The PDK used here is ASAP7 with modified .lib files: the timing, capacitance and power values were changed, while the .lef, .gds and wire RC files are unchanged. All results below are for the modified .lib, and differ from what the original PDK gives.

### src/rtl/dice_roll_sequencer.sv
`timescale 1ns/1ps
// Fabric-side initiator for the dice-roller RNG custom instruction: issues N rolls, reports sum/min/max.
// Latency: 1 accept cycle + (k+2) cycles per roll + 1 finish cycle; count=0 finishes the cycle after i_go.
// Backpressure: one roll outstanding at a time; each wait for i_done is bounded by TIMEOUT_CYCLES+1 cycles.
module dice_roll_sequencer #(
  parameter int unsigned TIMEOUT_CYCLES = 255
) (
  input  logic        clk,
  input  logic        reset_n,
  input  logic        i_go,
  input  logic [3:0]  i_dieSelect,
  input  logic [3:0]  i_count,
  output logic        o_clk_en,
  output logic        o_start,
  output logic [31:0] o_dataa,
  output logic [31:0] o_datab,
  input  logic [31:0] i_result,
  input  logic        i_done,
  output logic        o_busy,
  output logic [8:0]  o_sum,
  output logic [4:0]  o_min,
  output logic [4:0]  o_max,
  output logic [3:0]  o_rolls,
  output logic        o_valid,
  output logic        o_error
);

  // Timeout counter is 16 bits wide so the full 1..65535 range fits.
  localparam logic [15:0] TMO_LOAD = 16'(TIMEOUT_CYCLES);

  typedef enum logic [2:0] {
    ST_IDLE   = 3'd0,
    ST_ISSUE  = 3'd1,
    ST_WAIT   = 3'd2,
    ST_ACCUM  = 3'd3,
    ST_FINISH = 3'd4
  } state_t;

  state_t      state_q;
  state_t      state_d;

  // Request latched at accept; die code stays on o_dataa for the whole sequence.
  logic [3:0]  die_q;
  logic [3:0]  count_q;

  // Per-roll slave handshake.
  logic [15:0] tmo_q;
  logic [31:0] result_q;

  // Accumulated statistics and registered strobes.
  logic [8:0]  sum_q;
  logic [4:0]  min_q;
  logic [4:0]  max_q;
  logic [3:0]  rolls_q;
  logic        error_q;
  logic        start_q;
  logic        valid_q;
  logic        busy_q;
  logic        clk_en_q;

  // Decoded control from the FSM.
  logic        go_accept;
  logic        accum_ok;
  logic        fault;

  // Derived values of the captured roll.
  logic [4:0]  roll_val;
  logic        result_bad;
  logic [3:0]  rolls_inc;
  logic        last_roll;
  logic        tmo_expired;
  logic [4:0]  min_next;
  logic [4:0]  max_next;

  // Roll value qualification and min/max candidates from the captured result.
  always_comb begin
    roll_val    = result_q[4:0];
    result_bad  = |result_q[31:5];
    rolls_inc   = rolls_q + 4'd1;
    last_roll   = (rolls_inc == count_q);
    tmo_expired = (tmo_q == 16'd0);
    min_next    = (roll_val < min_q) ? roll_val : min_q;
    max_next    = (roll_val > max_q) ? roll_val : max_q;
  end

  // FSM state register.
  always_ff @(posedge clk or negedge reset_n) begin
    if (!reset_n) begin
      state_q <= ST_IDLE;
    end else begin
      state_q <= state_d;
    end
  end

  // FSM next-state and control decode.
  always_comb begin
    state_d   = state_q;
    go_accept = 1'b0;
    accum_ok  = 1'b0;
    fault     = 1'b0;
    case (state_q)
      ST_IDLE: begin
        if (i_go) begin
          go_accept = 1'b1;
          state_d   = (i_count == 4'd0) ? ST_FINISH : ST_ISSUE;
        end
      end
      ST_ISSUE: begin
        state_d = ST_WAIT;
      end
      ST_WAIT: begin
        // A done arriving in the last counted cycle still wins over the timeout.
        if (i_done) begin
          state_d = ST_ACCUM;
        end else if (tmo_expired) begin
          fault   = 1'b1;
          state_d = ST_FINISH;
        end
      end
      ST_ACCUM: begin
        if (result_bad) begin
          fault   = 1'b1;
          state_d = ST_FINISH;
        end else begin
          accum_ok = 1'b1;
          state_d  = last_roll ? ST_FINISH : ST_ISSUE;
        end
      end
      ST_FINISH: begin
        state_d = ST_IDLE;
      end
      default: begin
        state_d = ST_IDLE;
      end
    endcase
  end

  // Latch the request at accept; i_dieSelect/i_count are don't-care afterwards.
  always_ff @(posedge clk or negedge reset_n) begin
    if (!reset_n) begin
      die_q   <= 4'd0;
      count_q <= 4'd0;
    end else if (go_accept) begin
      die_q   <= i_dieSelect;
      count_q <= i_count;
    end
  end

  // Timeout counter: loaded on issue, counts down while waiting for done.
  always_ff @(posedge clk or negedge reset_n) begin
    if (!reset_n) begin
      tmo_q <= 16'd0;
    end else if (state_q == ST_ISSUE) begin
      tmo_q <= TMO_LOAD;
    end else if ((state_q == ST_WAIT) && !i_done && !tmo_expired) begin
      tmo_q <= tmo_q - 16'd1;
    end
  end

  // Capture the slave result only on a done seen in WAIT (done during ISSUE is ignored).
  always_ff @(posedge clk or negedge reset_n) begin
    if (!reset_n) begin
      result_q <= 32'd0;
    end else if ((state_q == ST_WAIT) && i_done) begin
      result_q <= i_result;
    end
  end

  // Statistics: cleared on accept, updated per good roll, held otherwise.
  always_ff @(posedge clk or negedge reset_n) begin
    if (!reset_n) begin
      sum_q   <= 9'd0;
      min_q   <= 5'h1F;
      max_q   <= 5'd0;
      rolls_q <= 4'd0;
    end else if (go_accept) begin
      sum_q   <= 9'd0;
      min_q   <= 5'h1F;
      max_q   <= 5'd0;
      rolls_q <= 4'd0;
    end else if (accum_ok) begin
      sum_q   <= sum_q + {4'd0, roll_val};
      min_q   <= min_next;
      max_q   <= max_next;
      rolls_q <= rolls_inc;
    end
  end

  // Error flag: set by timeout or malformed result, cleared only by the next accepted i_go.
  always_ff @(posedge clk or negedge reset_n) begin
    if (!reset_n) begin
      error_q <= 1'b0;
    end else if (go_accept) begin
      error_q <= 1'b0;
    end else if (fault) begin
      error_q <= 1'b1;
    end
  end

  // Registered strobes aligned with the state they describe.
  always_ff @(posedge clk or negedge reset_n) begin
    if (!reset_n) begin
      start_q  <= 1'b0;
      valid_q  <= 1'b0;
      busy_q   <= 1'b0;
      clk_en_q <= 1'b0;
    end else begin
      start_q  <= (state_d == ST_ISSUE);
      valid_q  <= (state_d == ST_FINISH);
      busy_q   <= (state_d != ST_IDLE);
      clk_en_q <= 1'b1;
    end
  end

  assign o_clk_en = clk_en_q;
  assign o_start  = start_q;
  assign o_dataa  = {28'd0, die_q};
  assign o_datab  = 32'd0;
  assign o_busy   = busy_q;
  assign o_sum    = sum_q;
  assign o_min    = min_q;
  assign o_max    = max_q;
  assign o_rolls  = rolls_q;
  assign o_valid  = valid_q;
  assign o_error  = error_q;

endmodule

### config.mk
export PLATFORM = asap7
export DESIGN_NAME = dice_roll_sequencer
export DESIGN_NICKNAME = d
export VERILOG_FILES = /design/src/rtl/dice_roll_sequencer.sv
export SDC_FILE = /design/constraint.sdc
export NUM_CORES = 1
export LEC_CHECK = 0
export BUFFER_PORTS_ARGS = -buffer_cell BUFx4_ASAP7_75t_R
export CAP_MARGIN = 30
export CORE_MARGIN = 1
export CORE_UTILIZATION = 40
export CORNER = TC
export CTS_CLUSTER_SIZE = 40
export DETAILED_ROUTE_END_ITERATION = 10
export HOLD_SLACK_MARGIN = 8.0
export SKIP_CTS_REPAIR_TIMING = 1
export SYNTH_ARGS = -nofsm -noshare
export SYNTH_HDL_FRONTEND = slang
export SYNTH_SLANG_ARGS = --single-unit
export TC_NLDM_LIB_FILES = /design/modified/asap7sc7p5t_AO_RVT_TT_nldm_211120.lib /design/modified/asap7sc7p5t_INVBUF_RVT_TT_nldm_220122.lib /design/modified/asap7sc7p5t_OA_RVT_TT_nldm_211120.lib /design/modified/asap7sc7p5t_SIMPLE_RVT_TT_nldm_211120.lib /design/modified/asap7sc7p5t_SEQ_RVT_TT_nldm_220123.lib
### constraint.sdc
# times in ps, capacitances in fF
create_clock -name clk -period 480 [get_ports clk]
set_input_delay 24 -clock clk [delete_from_list [all_inputs] [get_ports clk]]
set_output_delay 24 -clock clk [all_outputs]
set_load 1 [all_outputs]
### asap7_excerpts/config.mk
# Some lines of asap7/config.mk
# A value set with ?= is a default, which the design's own settings replace.
export DONT_USE_CELLS          = *x1p*_ASAP7* *xp*_ASAP7*
export DONT_USE_CELLS          += SDF* ICG*
export IO_PLACER_H             ?= M4
export IO_PLACER_V             ?= M5
export PLACE_DENSITY ?= 0.60
export MIN_ROUTING_LAYER       ?= M2
export MIN_CLK_ROUTING_LAYER   ?= M4
export MAX_ROUTING_LAYER       ?= M7
### asap7_excerpts/tech.lef
# Some lines of asap7/lef/asap7_tech_1x_201209.lef
LAYER M1
  TYPE ROUTING ;
  DIRECTION VERTICAL ;
  PITCH 0.036 ;
  WIDTH 0.018 ;
END M1
LAYER M2
  TYPE ROUTING ;
  DIRECTION HORIZONTAL ;
  WIDTH 0.018 ;
  PITCH 0.045 0.036 ;
END M2
LAYER M3
  TYPE ROUTING ;
  DIRECTION VERTICAL ;
  PITCH 0.036 ;
  WIDTH 0.018 ;
END M3
LAYER M4
  TYPE ROUTING ;
  DIRECTION HORIZONTAL ;
  PITCH 0.048 ;
  WIDTH 0.024 ;
END M4
LAYER M5
  TYPE ROUTING ;
  DIRECTION VERTICAL ;
  PITCH 0.048 ;
  WIDTH 0.024 ;
END M5
LAYER M6
  TYPE ROUTING ;
  DIRECTION HORIZONTAL ;
  PITCH 0.064 ;
  WIDTH 0.032 ;
END M6
LAYER M7
  TYPE ROUTING ;
  DIRECTION VERTICAL ;
  PITCH 0.064 ;
  WIDTH 0.032 ;
  TYPE ROUTING ;
  DIRECTION VERTICAL ;
END M7
# Some lines of asap7/lef/asap7sc7p5t_28_R_1x_220121a.lef
SITE asap7sc7p5t
  CLASS CORE ;
  SIZE 0.054 BY 0.270 ;
END asap7sc7p5t
### asap7_excerpts/setRC.tcl
# Some lines of asap7/setRC.tcl
# kohm/um and fF/um, for estimates until the routed wires are extracted.
set_layer_rc -layer M2 -resistance 4.62311E-02 -capacitance 1.84542E-01
set_layer_rc -layer M3 -resistance 3.63251E-02 -capacitance 1.53955E-01
set_layer_rc -layer M4 -resistance 2.03083E-02 -capacitance 1.89434E-01
set_layer_rc -layer M5 -resistance 1.93005E-02 -capacitance 1.71593E-01
set_layer_rc -layer M6 -resistance 1.18619E-02 -capacitance 1.76146E-01
set_layer_rc -layer M7 -resistance 1.25311E-02 -capacitance 1.47030E-01
set_wire_rc -signal -resistance 3.23151E-02 -capacitance 1.73323E-01
set_wire_rc -clock -resistance 5.13971E-02 -capacitance 1.44549E-01
### asap7_excerpts/modified/cells.lib
/* modified .lib (not the original values) */
/* Excerpt of the modified library that the flow read. Cells: for some kinds of gate, the type with
   the most instances after synthesis of the first run. Some cells of the worst setup path after
   layout of the first run are included. Delay tables are given for some arcs of that path, cut to
   the rows and columns near its slews and loads. Of an arc's conditions, only those that set its
   delay on the path are kept. Further tables are examples, with their first few index points only.
   Units and nominal conditions, the same in each file, are given once. Everything else is left out.
   */
/* /design/modified/asap7sc7p5t_AO_RVT_TT_nldm_211120.lib (modified) */
library (asap7sc7p5t_AO_RVT_TT_nldm_211120) {
  delay_model : table_lookup;
  capacitive_load_unit (1,ff);
  leakage_power_unit : "1pW";
  time_unit : "1ps";
  voltage_unit : "1V";
  nom_voltage : 0.7;
  lu_table_template (delay_template_7x7_x1) {
    variable_1 : input_net_transition;
    variable_2 : total_output_net_capacitance;
  }
  power_lut_template (power_template_7x7_x1) {
    variable_1 : input_transition_time;
    variable_2 : total_output_net_capacitance;
  }
  cell (AO21x1_ASAP7_75t_R) {
    area : 0.08748;
    leakage_power () {
      value : 149.24;
    }
    pin (Y) {
      direction : output;
      function : "(A1 * A2) + (B)";
      max_capacitance : 46.08;
      timing () {
        related_pin : "B";
        timing_sense : positive_unate;
        timing_type : combinational;
        when : "(!A1 * A2)";
        cell_fall (delay_template_7x7_x1) {
          index_1 ("10, 20");
          index_2 ("0.72, 1.44");
          values ( \
            "20.2937, 23.1011", \
            "22.648, 25.4367" \
          );
        }
      }
      internal_power () {
        related_pin : "B";
        when : "(!A1 * !A2)";
        rise_power (power_template_7x7_x1) {
          index_1 ("5, 10");
          index_2 ("0.72, 1.44, 2.88");
          values ( \
            "0.0677182, 0.0704344, 0.0726582", \
            "0.064931, 0.0674938, 0.0697993" \
          );
        }
      }
    }
    pin (A1) {
      direction : input;
      capacitance : 0.428139;
      rise_capacitance : 0.428139;
      fall_capacitance : 0.421559;
    }
    pin (A2) {
      direction : input;
      capacitance : 0.438915;
      rise_capacitance : 0.438915;
      fall_capacitance : 0.4386;
    }
    pin (B) {
      direction : input;
      capacitance : 0.439467;
      rise_capacitance : 0.434673;
      fall_capacitance : 0.439467;
    }
  }
}
/* /design/modified/asap7sc7p5t_INVBUF_RVT_TT_nldm_220122.lib (modified) */
library (asap7sc7p5t_INVBUF_RVT_TT_nldm_211120) {
  lu_table_template (delay_template_7x7_x1) {
    variable_1 : input_net_transition;
    variable_2 : total_output_net_capacitance;
  }
  power_lut_template (power_template_7x7_x1) {
    variable_1 : input_transition_time;
    variable_2 : total_output_net_capacitance;
  }
  cell (BUFx2_ASAP7_75t_R) {
    area : 0.0729;
    leakage_power () {
      value : 140.519;
    }
    pin (Y) {
      direction : output;
      function : "A";
      max_capacitance : 92.16;
      internal_power () {
        related_pin : "A";
        rise_power (power_template_7x7_x1) {
          index_1 ("5, 10");
          index_2 ("1.44, 2.88, 5.76");
          values ( \
            "0.107752, 0.112904, 0.117558", \
            "0.105492, 0.110217, 0.115486" \
          );
        }
      }
    }
    pin (A) {
      direction : input;
      capacitance : 0.448794;
      rise_capacitance : 0.448794;
      fall_capacitance : 0.448753;
    }
  }
  cell (BUFx3_ASAP7_75t_R) {
    area : 0.08748;
    pin (Y) {
      direction : output;
      function : "A";
      max_capacitance : 92.16;
      timing () {
        related_pin : "A";
        timing_sense : positive_unate;
        timing_type : combinational;
        cell_rise (delay_template_7x7_x1) {
          index_1 ("160, 320");
          index_2 ("11.52, 23.04");
          values ( \
            "34.9449, 44.294", \
            "42.8487, 52.134" \
          );
        }
      }
    }
    pin (A) {
      direction : input;
      capacitance : 0.528856;
      rise_capacitance : 0.528856;
      fall_capacitance : 0.528835;
    }
  }
  cell (INVx1_ASAP7_75t_R) {
    area : 0.04374;
    leakage_power () {
      value : 50.6472;
    }
    pin (Y) {
      direction : output;
      function : "!A";
      max_capacitance : 46.08;
      timing () {
        related_pin : "A";
        timing_sense : negative_unate;
        timing_type : combinational;
        cell_rise (delay_template_7x7_x1) {
          index_1 ("20, 40");
          index_2 ("1.44, 2.88");
          values ( \
            "12.3676, 17.1433", \
            "16.7659, 22.8712" \
          );
        }
      }
    }
    pin (A) {
      direction : input;
      capacitance : 0.458747;
      rise_capacitance : 0.458747;
      fall_capacitance : 0.458539;
    }
  }
}
/* /design/modified/asap7sc7p5t_OA_RVT_TT_nldm_211120.lib (modified) */
library (asap7sc7p5t_OA_RVT_TT_nldm_211120) {
  lu_table_template (delay_template_7x7_x1) {
    variable_1 : input_net_transition;
    variable_2 : total_output_net_capacitance;
  }
  cell (OA211x2_ASAP7_75t_R) {
    area : 0.11664;
    leakage_power () {
      value : 152.108;
    }
    pin (Y) {
      direction : output;
      function : "(A1 * B * C) + (A2 * B * C)";
      max_capacitance : 92.16;
      timing () {
        related_pin : "A1";
        timing_sense : positive_unate;
        timing_type : combinational;
        cell_rise (delay_template_7x7_x1) {
          index_1 ("5, 10");
          index_2 ("1.44, 2.88, 5.76");
          values ( \
            "21.8813, 25.3636, 31.1777", \
            "23.0533, 26.54, 32.3471" \
          );
        }
      }
    }
    pin (A1) {
      direction : input;
      capacitance : 0.366069;
      rise_capacitance : 0.362342;
      fall_capacitance : 0.366069;
    }
    pin (A2) {
      direction : input;
      capacitance : 0.387681;
      rise_capacitance : 0.387488;
      fall_capacitance : 0.387681;
    }
    pin (B) {
      direction : input;
      capacitance : 0.295359;
      rise_capacitance : 0.295359;
      fall_capacitance : 0.290662;
    }
    pin (C) {
      direction : input;
      capacitance : 0.303341;
      rise_capacitance : 0.303341;
      fall_capacitance : 0.296892;
    }
  }
}
/* /design/modified/asap7sc7p5t_SIMPLE_RVT_TT_nldm_211120.lib (modified) */
library (asap7sc7p5t_SIMPLE_RVT_TT_nldm_211120) {
  lu_table_template (delay_template_7x7_x1) {
    variable_1 : input_net_transition;
    variable_2 : total_output_net_capacitance;
  }
  cell (AND2x2_ASAP7_75t_R) {
    area : 0.08748;
    leakage_power () {
      value : 181.241;
    }
    pin (Y) {
      direction : output;
      function : "(A * B)";
      max_capacitance : 92.16;
      timing () {
        related_pin : "B";
        timing_sense : positive_unate;
        timing_type : combinational;
        cell_rise (delay_template_7x7_x1) {
          index_1 ("5, 10, 20");
          index_2 ("11.52, 23.04, 46.08, 92.16");
          values ( \
            "39.3869, 61.4226, 105.259, 192.79", \
            "40.9766, 62.9438, 106.846, 194.324", \
            "43.8815, 65.9161, 109.764, 197.308" \
          );
        }
      }
    }
    pin (A) {
      direction : input;
      capacitance : 0.352828;
      rise_capacitance : 0.352828;
      fall_capacitance : 0.343175;
    }
    pin (B) {
      direction : input;
      capacitance : 0.384215;
      rise_capacitance : 0.383998;
      fall_capacitance : 0.384215;
    }
  }
  cell (FAx1_ASAP7_75t_R) {
    area : 0.20412;
    leakage_power () {
      value : 316.162;
    }
    pin (CON) {
      direction : output;
      function : "(!A * !B) + (!A * !CI) + (!B * !CI)";
      max_capacitance : 46.08;
      timing () {
        related_pin : "A";
        timing_sense : negative_unate;
        timing_type : combinational;
        cell_rise (delay_template_7x7_x1) {
          index_1 ("5, 10");
          index_2 ("0.72, 1.44, 2.88");
          values ( \
            "10.8804, 14.0721, 20.4207", \
            "11.7867, 15.0089, 21.3497" \
          );
        }
      }
    }
    pin (SN) {
      direction : output;
      function : "(A * B * !CI) + (A * !B * CI) + (!A * B * CI) + (!A * !B * !CI)";
      max_capacitance : 46.08;
    }
    pin (A) {
      direction : input;
      capacitance : 1.90004;
      rise_capacitance : 1.89622;
      fall_capacitance : 1.90004;
    }
    pin (B) {
      direction : input;
      capacitance : 2.07658;
      rise_capacitance : 2.07569;
      fall_capacitance : 2.07658;
    }
    pin (CI) {
      direction : input;
      capacitance : 1.55424;
      rise_capacitance : 1.55199;
      fall_capacitance : 1.55424;
    }
  }
  cell (NAND2x1_ASAP7_75t_R) {
    area : 0.08748;
    leakage_power () {
      value : 121.343;
    }
    pin (Y) {
      direction : output;
      function : "(!A) + (!B)";
      max_capacitance : 46.08;
      timing () {
        related_pin : "A";
        timing_sense : negative_unate;
        timing_type : combinational;
        cell_rise (delay_template_7x7_x1) {
          index_1 ("5, 10");
          index_2 ("0.72, 1.44, 2.88");
          values ( \
            "8.61299, 11.0733, 15.8719", \
            "10.0368, 12.5778, 17.3604" \
          );
        }
      }
    }
    pin (A) {
      direction : input;
      capacitance : 0.901067;
      rise_capacitance : 0.901067;
      fall_capacitance : 0.868114;
    }
    pin (B) {
      direction : input;
      capacitance : 0.901201;
      rise_capacitance : 0.899847;
      fall_capacitance : 0.901201;
    }
  }
  cell (NOR2x1_ASAP7_75t_R) {
    area : 0.08748;
    leakage_power () {
      value : 93.5516;
    }
    pin (Y) {
      direction : output;
      function : "(!A * !B)";
      max_capacitance : 46.08;
      timing () {
        related_pin : "B";
        timing_sense : negative_unate;
        timing_type : combinational;
        cell_fall (delay_template_7x7_x1) {
          index_1 ("40, 80");
          index_2 ("0.72, 1.44");
          values ( \
            "14.5144, 18.5957", \
            "19.179, 24.6625" \
          );
        }
      }
    }
    pin (A) {
      direction : input;
      capacitance : 0.981333;
      rise_capacitance : 0.944468;
      fall_capacitance : 0.981333;
    }
    pin (B) {
      direction : input;
      capacitance : 0.996836;
      rise_capacitance : 0.996836;
      fall_capacitance : 0.994416;
    }
  }
  cell (OR3x1_ASAP7_75t_R) {
    area : 0.08748;
    leakage_power () {
      value : 91.8714;
    }
    pin (Y) {
      direction : output;
      function : "(A) + (B) + (C)";
      max_capacitance : 46.08;
      timing () {
        related_pin : "A";
        timing_sense : positive_unate;
        timing_type : combinational;
        cell_rise (delay_template_7x7_x1) {
          index_1 ("5, 10");
          index_2 ("0.72, 1.44, 2.88");
          values ( \
            "6.65235, 8.1825, 11.0904", \
            "7.4902, 9.01745, 11.9299" \
          );
        }
      }
    }
    pin (A) {
      direction : input;
      capacitance : 0.573764;
      rise_capacitance : 0.573764;
      fall_capacitance : 0.57173;
    }
    pin (B) {
      direction : input;
      capacitance : 0.53647;
      rise_capacitance : 0.525491;
      fall_capacitance : 0.53647;
    }
    pin (C) {
      direction : input;
      capacitance : 0.536748;
      rise_capacitance : 0.524744;
      fall_capacitance : 0.536748;
    }
  }
  cell (TIEHIx1_ASAP7_75t_R) {
    area : 0.04374;
    leakage_power () {
      value : 0.929443;
    }
    pin (H) {
      direction : output;
      function : "1";
    }
  }
  cell (XNOR2x2_ASAP7_75t_R) {
    area : 0.16038;
    leakage_power () {
      value : 423.401;
    }
    pin (Y) {
      direction : output;
      function : "(A * B) + (!A * !B)";
      max_capacitance : 92.16;
      timing () {
        related_pin : "A";
        timing_sense : positive_unate;
        timing_type : combinational;
        when : "B";
        cell_rise (delay_template_7x7_x1) {
          index_1 ("5, 10, 20");
          index_2 ("1.44, 2.88");
          values ( \
            "12.9596, 15.1467", \
            "13.6429, 15.8297", \
            "14.9733, 17.1529" \
          );
        }
      }
    }
    pin (A) {
      direction : input;
      capacitance : 0.953202;
      rise_capacitance : 0.949025;
      fall_capacitance : 0.953202;
    }
    pin (B) {
      direction : input;
      capacitance : 0.921541;
      rise_capacitance : 0.921541;
      fall_capacitance : 0.819055;
    }
  }
}
/* /design/modified/asap7sc7p5t_SEQ_RVT_TT_nldm_220123.lib (modified) */
library (asap7sc7p5t_SEQ_RVT_TT_nldm_220123) {
  lu_table_template (delay_template_7x7) {
    variable_1 : input_net_transition;
    variable_2 : total_output_net_capacitance;
  }
  power_lut_template (passive_power_template_7x1) {
    variable_1 : input_transition_time;
  }
  cell (DFFASRHQNx1_ASAP7_75t_R) {
    area : 0.37908;
    leakage_power () {
      value : 484.772;
    }
    pin (QN) {
      direction : output;
      function : "IQN";
      max_capacitance : 46.08;
      timing () {
        related_pin : "CLK";
        timing_sense : non_unate;
        timing_type : rising_edge;
        cell_fall (delay_template_7x7) {
          index_1 ("10, 20");
          index_2 ("0.72, 1.44, 2.88");
          values ( \
            "36.7389, 40.7034, 46.8829", \
            "39.0219, 42.9875, 49.1682" \
          );
        }
      }
    }
    pin (CLK) {
      direction : input;
      capacitance : 0.370319;
      rise_capacitance : 0.370319;
      fall_capacitance : 0.368877;
      internal_power () {
        when : "(!D * !RESETN * !SETN * !QN)";
        rise_power (passive_power_template_7x1) {
          index_1 ("5, 10");
          values ( \
            "0.19225, 0.190158" \
          );
        }
      }
    }
    pin (D) {
      direction : input;
      capacitance : 0.449343;
      rise_capacitance : 0.449343;
      fall_capacitance : 0.447004;
    }
    pin (RESETN) {
      direction : input;
      capacitance : 0.591832;
      rise_capacitance : 0.591832;
      fall_capacitance : 0.589859;
    }
    pin (SETN) {
      direction : input;
      capacitance : 0.86356;
      rise_capacitance : 0.861792;
      fall_capacitance : 0.86356;
    }
    ff (IQN,IQNN) {
      clear : "!SETN";
      clocked_on : "CLK";
      next_state : "!D";
      preset : "!RESETN";
    }
  }
}
Results with the modified .lib:
; The excerpt's cells in the synthesized netlist of the first run
[synth_cells_by_type]
columns = lib_cell, n, total_area_um2
row1 = DFFASRHQNx1, 86, 32.601
row2 = BUFx2, 86, 6.269
row3 = AO21x1, 55, 4.811
row4 = INVx1, 43, 1.881
row5 = NOR2x1, 38, 3.324
row6 = NAND2x1, 21, 1.837
row7 = AND2x2, 20, 1.750
row8 = XNOR2x2, 8, 1.283
row9 = OA211x2, 8, 0.933
row10 = OR3x1, 8, 0.700
row11 = FAx1, 3, 0.612
row12 = BUFx3, 1, 0.087
row13 = TIEHIx1, 1, 0.044
row14 = other types (27), 100, 12.787
row15 = all cells, 478, 68.920

; Worst setup path after layout of the first run, arc by arc
; With extracted wires. A load is pins plus wire; the timer also models wire resistance, so a delay can differ from the table's value at that load.
[layout_launch]
path_type = flip-flop to flip-flop
launch_clock_arrival_ps = 36.1
[layout_path_arcs]
columns = lib_cell, arc, edges, wire_delay_in_ps, input_slew_ps, fanout, load_cap_fF, cell_delay_ps
row1 = DFFASRHQNx1, CLK -> QN, rise -> fall, 0.0, 14.1, 4, 2.53, 46.2
row2 = INVx1, A -> Y, fall -> rise, 0.2, 24.6, 4, 2.59, 17.4
row3 = AND3x1, A -> Y, rise -> rise, 0.1, 23.1, 2, 1.23, 28.2
row4 = AND2x2, B -> Y, rise -> rise, 0.1, 16.6, 43, 35.67, 76.5
row5 = BUFx3, A -> Y, rise -> rise, 20.7, 181.3, 24, 19.39, 38.2
row6 = NOR2x1, B -> Y, rise -> fall, 8.2, 48.9, 1, 0.75, 15.7
row7 = AO21x1, B -> Y, fall -> fall, 0.1, 15.7, 1, 0.50, 20.8
[layout_path_end]
t_arrival_ps = 308.4
required_ps = 511.1
path_slack_ps = 202.7

Results with the modified .lib:
==> impl_results.md, run 1 <==
- Status: finished, final reports clean
- Area of the die: 229 um2
- Iter 0 DRT Violations: 125
- CTS max path bufs: 2
- # diodes: 0
- Hold Crit Class: in2async
- Dominant synthesized flop cell: DFFASRHQNx1
- Wl on M2: 529 um
- Fmax: approximately 3600 MHz
- FFs w/ async S/R, synth: 100%
- Skew-Pair Late Insertion Delay: 36 ps
- Post-Syn Area: 68.9 um2
- Post-Syn Instances: about 480
- Worst endpoint data arrival time: 308 ps
- Max Cap Violations: 0
- M4 WL post-DR: 132 um
- Core ar.: 169 um2
- Io pins: between 100 and 150
- Final core occ: about half
- Most common cell after layout, fill and taps aside: TIEHIx1
- Final Hold Viols: 0
- Power Density: 6850 mW/mm2
- CTS buffer count: 9
- Post-route ant nets: 0
- Drt drc: 0
- Via/cell ratio: 6.09
- Post-synthesis sequential area ratio: 47.3%
- # clock sinks: 86
- Dpl hpwl: approximately 950 um
- Total GRT Usage: 7.09%
- Row Count: 48
- Worst path bufs/invs: 2
- Setup TNS: 0 ps
- CTS tree: built
- Max H-tree Level: 3
- Type of origin of the critical path: register
- Worst Setup SP: state_q[1]
- Yosys warnings: 1
- Reg2reg start: state_q[1]
- R2R Setup Slk: 203 ps
- Period utilisation layout: 57.8%
- M3 WL: 585 um
- Clock skew: approximately 2.4 ps
- Largest net degree at the start of global routing: 87
- RSZ-0062 raised after global routing: no
- Final setup vio count: 0
- Initial Utilization: 40.7%
- Clk slew on worst S/H paths: 14 ps
- Buffers on Ports: 75
- Slew Limit Headroom: 43.3%
- Drt pass-1 iters: 3
- Yosys reg bits: 86
- Pins Over Slew Limit: 0
- Critical path endpoint category: register
- Max VDD drop: 0.00165 V
- Data required, critical path: roughly 510 ps
- Crit path max-delay family: simple AND/OR/NAND/NOR gates
- Netlist cell types: 40
- Via count: 4606
- Root buffer cell: BUFx4
- Vias in the first global route: 4308
- Die Y: 15.1 um
- Total grt overflow: 0
- Worst path slowest cell: AND2x2
- Worst-path cell chain: INVx1 -> AND3x1 -> AND2x2 -> BUFx3 -> NOR2x1 -> AO21x1
- Routed WL: 1300 um
- Critical path peak fanout: 43
- Final nets: 702
- Syn Area/Cell: 0.144 um2
- Global-route wire length before repair: 2100 um
- Routed len/inst: 1.72 um
- Share of cells above drive strength 1: just under 30%
- Final worst path period need: 277 ps
- Worst-Margin Slew: ~180 ps
- Routability cong.: 0.527
- Type of the worst setup path: reg2reg
- Most frequent cells in the layout: 87 x TIEHIx1, 86 x DFFASRHQNx1, 84 x BUFx4, 60 x TIELOx1, 55 x AO21x1
- Crit-path max cell delay: 77 ps
- P_leak: around 75 nW
- Die span in x: 15.1 um
- Area growth from synthesis to layout: 21.0%
==> cells by family after synthesis <==
group / count (synthesis) / synth area share [%]
AO/OA/AOI/OAI: 101 / 16.0
XOR/XNOR: 15 / 3.49
adder cells (fa/ha/maj): 3 / 0.889
buffers and inverters: 133 / 12.5
flip-flops: 86 / 47.3
other: 2 / 0.127
AND/OR/NAND/NOR: 138 / 19.7
==> worst paths after layout <==
kind                            cells after the start           end
worst max-delay path                                6  result_q[18]
worst min-delay path                                2      tmo_q[2]
worst max register to register                      6  result_q[18]
worst min register to register                      1      o_min[2]
max in group asynchronous                           2      o_min[1]
min in group clk                                    2    count_q[2]
==> area by class of cell <==
cell class,count,area (um2)
Tap cell,96,2.80
Sequential cell,86,32.6
Timing Repair Buffer,110,10.2
Inverter,44,1.94
Multi-Input combinational cell,257,27.6
Clock inverter,2,0.146
Clock buffer,14,1.65
Fill cell,909,85.9
Tie cell,147,6.43
==> worst register-to-register path, stage by stage (launching register included) <==
cell         delay (ps)
DFFASRHQNx1          46
INVx1                18
AND3x1               28
AND2x2               77
BUFx3                59
NOR2x1               24
AO21x1               21
==> sequential cells by signal, indices dropped and copies added (netlist names) <==
name / count
o_rolls: 4
result_q: 32
die_q: 4
o_clk_en: 1
tmo_q: 16
o_max: 5
o_start: 1
o_error: 1
o_min: 5
count_q: 4
state_q: 3
o_sum: 9
o_busy: 1
==> cell usage after synthesis, types with 2 or more instances <==
library cell | n | area share [%]
AND2x2 | 20 | 2.5
AND2x4 | 2 | 0.42
AND3x1 | 13 | 1.7
AND4x1 | 11 | 1.6
AND4x2 | 4 | 0.68
AND5x2 | 3 | 1.3
AO21x1 | 55 | 7.0
AO22x1 | 6 | 1.1
AOI211x1 | 6 | 1.5
AOI21x1 | 3 | 0.51
AOI22x1 | 7 | 1.5
BUFx2 | 86 | 9.1
BUFx6f | 2 | 0.42
DFFASRHQNx1 | 86 | 47
FAx1 | 3 | 0.89
INVx1 | 43 | 2.7
NAND2x1 | 21 | 2.7
NAND3x1 | 3 | 0.70
NOR2x1 | 38 | 4.8
NOR3x1 | 2 | 0.47
OA211x2 | 8 | 1.4
OA21x2 | 3 | 0.44
OAI21x1 | 6 | 1.0
OAI22x1 | 2 | 0.42
OR2x2 | 5 | 0.63
OR3x1 | 8 | 1.0
OR4x1 | 6 | 0.89
XNOR2x2 | 8 | 1.9
XOR2x2 | 7 | 1.6
==> power by group <==
part           internal, W  switching (W)  total (W)
clock network    0.0000400      0.0000602   0.000100
registers         0.000190      0.0000503   0.000240
logic             0.000107       0.000124   0.000231
==> metrics by stage <==
stage                     hold WS, ps  setup WS (ps)  instance area [um2]  cells  total power [W]
after CTS                        6.95            214                 80.9    722         0.000573
after global placement           37.6            226                 79.2    706         0.000466
after floorplan                  5.87            249                 75.3    623         0.000434
after global routing             8.30            199                 83.4    756         0.000603
after detailed placement         38.2            217                 79.2    706         0.000470
final                            7.76            203                 83.4    756         0.000572
==> metal layers <==
| layer | global-route usage [%] | vias up | part of all wire, % |
|---|---|---|---|
| M4 | 3.07 | 62 | 10 |
| M5 | 3.03 | 0 | 4.2 |
| M2 | 16.6 | 2550 | 41 |
| M7 | 0 | - | 0 |
| M3 | 12.5 | 266 | 45 |
| M6 | 0 | 0 | 0 |
| M1 | - | 1728 | - |
Power figures use the tool's default switching activity.
==> run 2, diff against run 1 <==
- PLACE_DENSITY: not set -> 0.66
- clock period: 480 -> 238 ps (I/O delays scaled with it)
Results with the modified .lib:
==> run 2 against run 1 <==
Register-to-register slack worse by 190 ps; highest routed layer unchanged; fmax rose by 23%; via count increased by 5.1%; clock power grew 140%; die area did not move; clock skew hardly changed; final cell count up 7.9%; wire length up 6.2%; setup slack worse by 190 ps; non-clock buffer count is 60 higher; final area grew 6.3%.
==> impl_results.md, run 2 (synthesis gave the netlist of run 1 again) <==
- Status: finished, final reports clean (unchanged)
- Worst path slowest cell: AND5x2 (was AND2x2)
- Final worst path period need: 226 ps (was 277 ps)
- CTS max path bufs: 2 (unchanged)
- Cell Count Post-Placement: 724 (was 706)
- Global-route wire length before repair: 2100 um (about the same)
- Period utilisation layout: 94.9% (was 57.8%)
- # clock sinks: 86 (unchanged)
- Crit-path max cell delay: 45 ps (was 77 ps)
- Dpl hpwl: 1000 um (was 954 um)
- RSZ-0062 raised after global routing: no (unchanged)
- M3 WL: 689 um (was 585 um)
- Drt pass-1 iters: 4 (was 3)
- Max Cap Violations: 0 (unchanged)
- Clock skew: 2.40 ps (was 2.38 ps)
- Skew-Pair Late Insertion Delay: 37 ps (was 36 ps)
- Routed WL: 1380 um (was 1300 um)
- Worst path bufs/invs: 0 (was 2)
- Area growth from synthesis to layout: 28.7% (was 21.0%)
- Core ar.: 169 um2 (unchanged)
- Io pins: 136 (unchanged)
- Power Density: 13900 mW/mm2 (was 6850 mW/mm2)
- Final core occ: 52.4% (was 49.3%)
- Cell mode on critical path: AND5x2
- Final Hold Viols: 0 (unchanged)
- Buffers on Ports: 75 (unchanged)
- Die span in x: 15.1 um (unchanged)
- Max reg flops: 32 (unchanged)
- # diodes: 0 (unchanged)
- Pins Over Slew Limit: 0 (unchanged)
- Max VDD drop: 0.00358 V (was 0.00165 V)
- Critical path peak fanout: 5 (was 43)
- Hold Crit Class: in2reg (was in2async)
- Iter 0 DRT Violations: 143 (was 125)
- Most frequent cells in the layout: 87 x TIEHIx1, 86 x DFFASRHQNx1, 84 x BUFx4, 74 x BUFx2, 60 x TIELOx1 (was 87 x TIEHIx1, 86 x DFFASRHQNx1, 84 x BUFx4, 60 x TIELOx1, 55 x AO21x1)
- Worst endpoint data arrival time: 251 ps (was 308 ps)
- CTS tree: built (unchanged)
- Root buffer cell: BUFx4 (unchanged)
- Most common cell after layout, fill and taps aside: TIEHIx1 (unchanged)
- M4 WL post-DR: 124 um (was 132 um)
- Biggest register: result_q (unchanged)
- Type of the worst setup path: reg2reg (unchanged)
- Routability cong.: 0.524 (was 0.527)
- Total GRT Usage: 7.15% (was 7.09%)
- Fmax: 4430 MHz (was 3610 MHz)
- Worst-path cell chain: AND4x2 -> AND5x2 -> AND5x2 -> AND3x1 -> OA21x2 (was INVx1 -> AND3x1 -> AND2x2 -> BUFx3 -> NOR2x1 -> AO21x1)
- Final nets: 762 (was 702)
- Crit path max-delay family: simple AND/OR/NAND/NOR gates (unchanged)
- Critical path endpoint category: register (unchanged)
- Row Count: 48 (unchanged)
- Share of cells above drive strength 1: 34.9% (was 28.9%)
- Non-Filler Instances: 816 (was 756)
- Slew Limit Headroom: 59.2% (was 43.3%)
- P_leak: 82.1 nW (was 75.0 nW)
- Drt drc: 0 (unchanged)
- Total grt overflow: 0 (unchanged)
- Largest net degree at the start of global routing: 87 (unchanged)
- Data required, critical path: 263 ps (was 511 ps)
- Clk slew on worst S/H paths: 15 ps (was 14 ps)
- Worst-Margin Slew: 130 ps (was 181 ps)
- Die Y: 15.1 um (unchanged)
- Vias in the first global route: 4422 (was 4308)
- Setup TNS: 0 ps (unchanged)
- Post-route ant nets: 0 (unchanged)
- Max H-tree Level: 3 (unchanged)
- Initial Utilization: 40.7% (unchanged)
- CTS buffer count: 9 (unchanged)
- Final setup vio count: 0 (unchanged)
- Routed len/inst: 1.70 um (was 1.72 um)
- Type of origin of the critical path: register (unchanged)
- Area of the die: 229 um2 (unchanged)
- Wl on M2: 496 um (was 529 um)
- Via/cell ratio: 5.93 (was 6.09)
- Via count: 4840 (was 4606)
==> run 2: metal layers <==
layer / track usage (%) / part of all wire (%) / up-vias
M3: 14.0 / 50 / 280
M1: - / - / 1848
M6: 0 / 0 / 0
M4: 2.56 / 9.0 / 79
M7: 0 / 0 / -
M2: 15.1 / 36 / 2633
M5: 3.52 / 5.3 / 0
==> run 2: layout make-up <==
class	count	area, um2
Sequential cell	86	32.6
Inverter	44	1.94
Tap cell	96	2.80
Clock inverter	3	0.306
Fill cell	864	80.7
Tie cell	147	6.43
Multi-Input combinational cell	257	27.6
Timing Repair Buffer	170	15.0
Clock buffer	13	1.97
==> run 2: report_power, final <==
part / internal (W) / switching, W
Combinational: 0.000245 / 0.000280
Sequential: 0.000382 / 0.0000847
Clock: 0.000106 / 0.000135
==> run 2: stage by stage <==
| step | instance area [um2] | setup WS (ps) | hold WS, ps | power [W] |
|---|---|---|---|---|
| global route | 88.7 | 6.79 | 8.88 | 0.00129 |
| global placement | 80.8 | 13.5 | 35.5 | 0.000969 |
| detailed placement | 80.8 | 11.0 | 35.7 | 0.000976 |
| floorplan | 75.3 | 6.69 | -6.23 | 0.000876 |
| CTS | 83.1 | 7.30 | -6.62 | 0.00122 |
| finish | 88.7 | 12.1 | 11.6 | 0.00123 |
==> run 2: final timing paths <==
kind / startpoint / endpoint / slack (ps) / cells past startpoint
min in group asynchronous: reset_n / o_min[0] / 20 / 4
worst max register to register: tmo_q[2] / tmo_q[14] / 12 / 5
worst min register to register: o_min[3] / o_min[3] / 39 / 1
worst min-delay path: i_dieSelect[0] / die_q[0] / 12 / 3
worst max-delay path: tmo_q[2] / tmo_q[14] / 12 / 5
max in group asynchronous: reset_n / count_q[1] / 178 / 5
==> run 2: worst min-delay path, stage by stage <==
cell and delay (ps):
BUFx4 13, AND2x2 17, AO21x1 16
==> run 3, diff against run 2 <==
==> constraint.sdc (replaced) <==
# times in ps, capacitances in fF
create_clock -name clk -period 238 [get_ports clk]
set_input_delay 35.7 -clock clk [delete_from_list [all_inputs] [get_ports clk]]
set_output_delay 35.7 -clock clk [all_outputs]
set_load 1 [all_outputs]
Results with the modified .lib:
==> run 3 against run 2 <==
Core utilization decreased by 3.2 points; sequential share of layout area increased by 2.4 points; flip-flop and latch count unchanged; global-route usage unchanged; combinational power decreased by 3%; clock skew increased by 0.16 ps.
==> impl_results.md, run 3 (synthesis gave the netlist of run 1 again) <==
- Status: finished, final reports clean (unchanged)
- Area of the die: 229 um2 (unchanged)
- Share of cells above drive strength 1: 27.4% (was 34.9%)
- Non-Filler Instances: 742 (was 816)
- Total grt overflow: 0 (unchanged)
- Total GRT Usage: 7.15% (unchanged)
- Die Y: 15.1 um (unchanged)
- Worst-Margin Slew: 116 ps (was 130 ps)
- Fmax: 4430 MHz (about the same)
- Slew Limit Headroom: 63.6% (was 59.2%)
- Area of the multi-input gates: 27.6 um2 (unchanged)
- Register area: 32.6 um2 (unchanged)
- Final worst path period need: 226 ps (about the same)
- Die span in x: 15.1 um (unchanged)
- Worst endpoint data arrival time: 251 ps (about the same)
- Biggest register: result_q (unchanged)
- Final setup vio count: 0 (unchanged)
- Max Cap Violations: 0 (unchanged)
- Post-route ant nets: 0 (unchanged)
- Hold Crit Class: in2async (was in2reg)
- Initial Utilization: 40.7% (unchanged)
- Seq pwr share: 38.4% (was 37.9%)
- Data required, critical path: 263 ps (about the same)
- Switching fraction of total power: 40.5% (about the same)
- Iter 0 DRT Violations: 103 (was 143)
- GRT M4 Usage: 2.56% (unchanged)
- Clock Power Share: 19.8% (was 19.5%)
- Root buffer cell: BUFx4 (unchanged)
- Max reg flops: 32 (unchanged)
- Type of origin of the critical path: register (unchanged)
- Fillcell total: 860 (was 864)
- P_leak: 76.9 nW (was 82.1 nW)
- Reg2reg end: tmo_q[14] (unchanged)
- Most used routing layer: M2 (unchanged)
- Cell Count Post-Placement: 724 (unchanged)
- R2R depth: 5 (unchanged)
- Area growth from synthesis to layout: 20.9% (was 28.7%)
- CTS max path bufs: 2 (unchanged)
- Period utilisation layout: 95.0% (was 94.9%)
- Largest net degree at the start of global routing: 87 (unchanged)
- Core ar.: 169 um2 (unchanged)
- Internal Power: 0.000724 W (was 0.000733 W)
- Psw: 0.000493 W (was 0.000500 W)
- Max H-tree Level: 3 (unchanged)
- Dpl hpwl: 1000 um (unchanged)
- Routability cong.: 0.524 (unchanged)
- CTS tree: built (unchanged)
- Io pins: 136 (unchanged)
- Via count: 4569 (was 4840)
- Final Hold Viols: 0 (unchanged)
- Drt drc: 0 (unchanged)
- Critical path endpoint category: register (unchanged)
- Reg2reg start: tmo_q[2] (unchanged)
- Setup TNS: 0 ps (unchanged)
- GR Layer Usage M2: 15.1% (unchanged)
- CTS buffer count: 9 (unchanged)
- Most common cell after layout, fill and taps aside: TIEHIx1 (unchanged)
- Max VDD drop: 0.00339 V (was 0.00358 V)
- Routed WL: 1320 um (was 1380 um)
- Type of the worst setup path: reg2reg (unchanged)
- Drt pass-1 iters: 4 (unchanged)
- Clk slew on worst S/H paths: 15 ps (about the same)
- Clock skew: 2.56 ps (was 2.40 ps)
- Row Count: 48 (unchanged)
- Setup crit end: tmo_q[14] (unchanged)
- Buffers on Ports: 75 (unchanged)
- # diodes: 0 (unchanged)
- Global-route wire length before repair: 2100 um (unchanged)
- RSZ-0062 raised after global routing: no (unchanged)
- Worst Setup SP: tmo_q[2] (unchanged)
- Critical path peak fanout: 5 (unchanged)
- Final nets: 688 (was 762)
- Skew-Pair Late Insertion Delay: 37 ps (about the same)
- Most frequent cells in the layout: 87 x TIEHIx1, 86 x DFFASRHQNx1, 84 x BUFx4, 60 x TIELOx1, 55 x AO21x1 (was 87 x TIEHIx1, 86 x DFFASRHQNx1, 84 x BUFx4, 74 x BUFx2, 60 x TIELOx1)
- Fin Hold WS: 17.6 ps (was 11.6 ps)
- Power Density: 14600 mW/mm2 (was 13900 mW/mm2)
- Pins Over Slew Limit: 0 (unchanged)
- Via/cell ratio: 6.16 (was 5.93)
- Routed len/inst: 1.78 um (was 1.70 um)
- Vias in the first global route: 4422 (unchanged)
- Combinational share of power: 41.8% (was 42.6%)
- M3 usage: 14.0% (unchanged)
- # clock sinks: 86 (unchanged)
- R2R Setup Slk: 12 ps (about the same)
run 3: changes by cell type in the layout (fill, tap and decap cells not counted), sizes merged:
cell  delta
BUF     -74
run 3: final cells by class:
cell class,count,area share (%)
flip-flops and latches,86,39.1
clock buffers,13,2.36
tie cells,147,7.72
clock inverters,3,0.368
well taps,96,3.36
inverters,44,2.33
repair buffers,96,11.5
multi-input cells,257,33.2
run 3: worst min-delay path by stage:
stage / from / endpoint / slack (ps)
2_1_floorplan: reset_n / o_min[0] / 18
3_3_place_gp: o_min[0] / o_min[0] / 38
3_5_place_dp: o_min[3] / o_min[3] / 39
4_1_cts: i_result[14] / result_q[14] / 17
5_1_grt: i_result[7] / result_q[7] / 15
6_report: reset_n / o_max[0] / 18
run 3: through the flow:
stage                     worst slack, ps  util (%)  total power [W]  cell area (um2)
after detailed placement             11.0      47.7         0.000976             80.8
after floorplan                      6.69         -         0.000876             75.3
after global routing                 6.45      49.2          0.00128             83.3
final                                12.0      49.2          0.00122             83.3
after CTS                            7.30      49.0          0.00122             83.1
after global placement               13.5      47.7         0.000969             80.8
run 3: power groups by stage:
stage | Combinational [W] | Sequential (W) | Clock (W)
after CTS | 0.000506 | 0.000468 | 0.000244
final | 0.000509 | 0.000467 | 0.000240
after global placement | 0.000499 | 0.000470 | 0
after floorplan | 0.000414 | 0.000462 | 0
after global routing | 0.000543 | 0.000475 | 0.000258
after detailed placement | 0.000504 | 0.000472 | 0
run 3: per-layer routing:
layer,wire length (um),vias up
M1,-,1700
M3,635,266
M6,0,0
M7,0,-
M5,71,0
M2,489,2527
M4,125,76
run 3: worst max-delay path, cell delays in order, from the launching register on:
cell and delay, ps:
DFFASRHQNx1 43, AND4x2 41, AND5x2 45, AND5x2 43, AND3x1 24, OA21x2 18
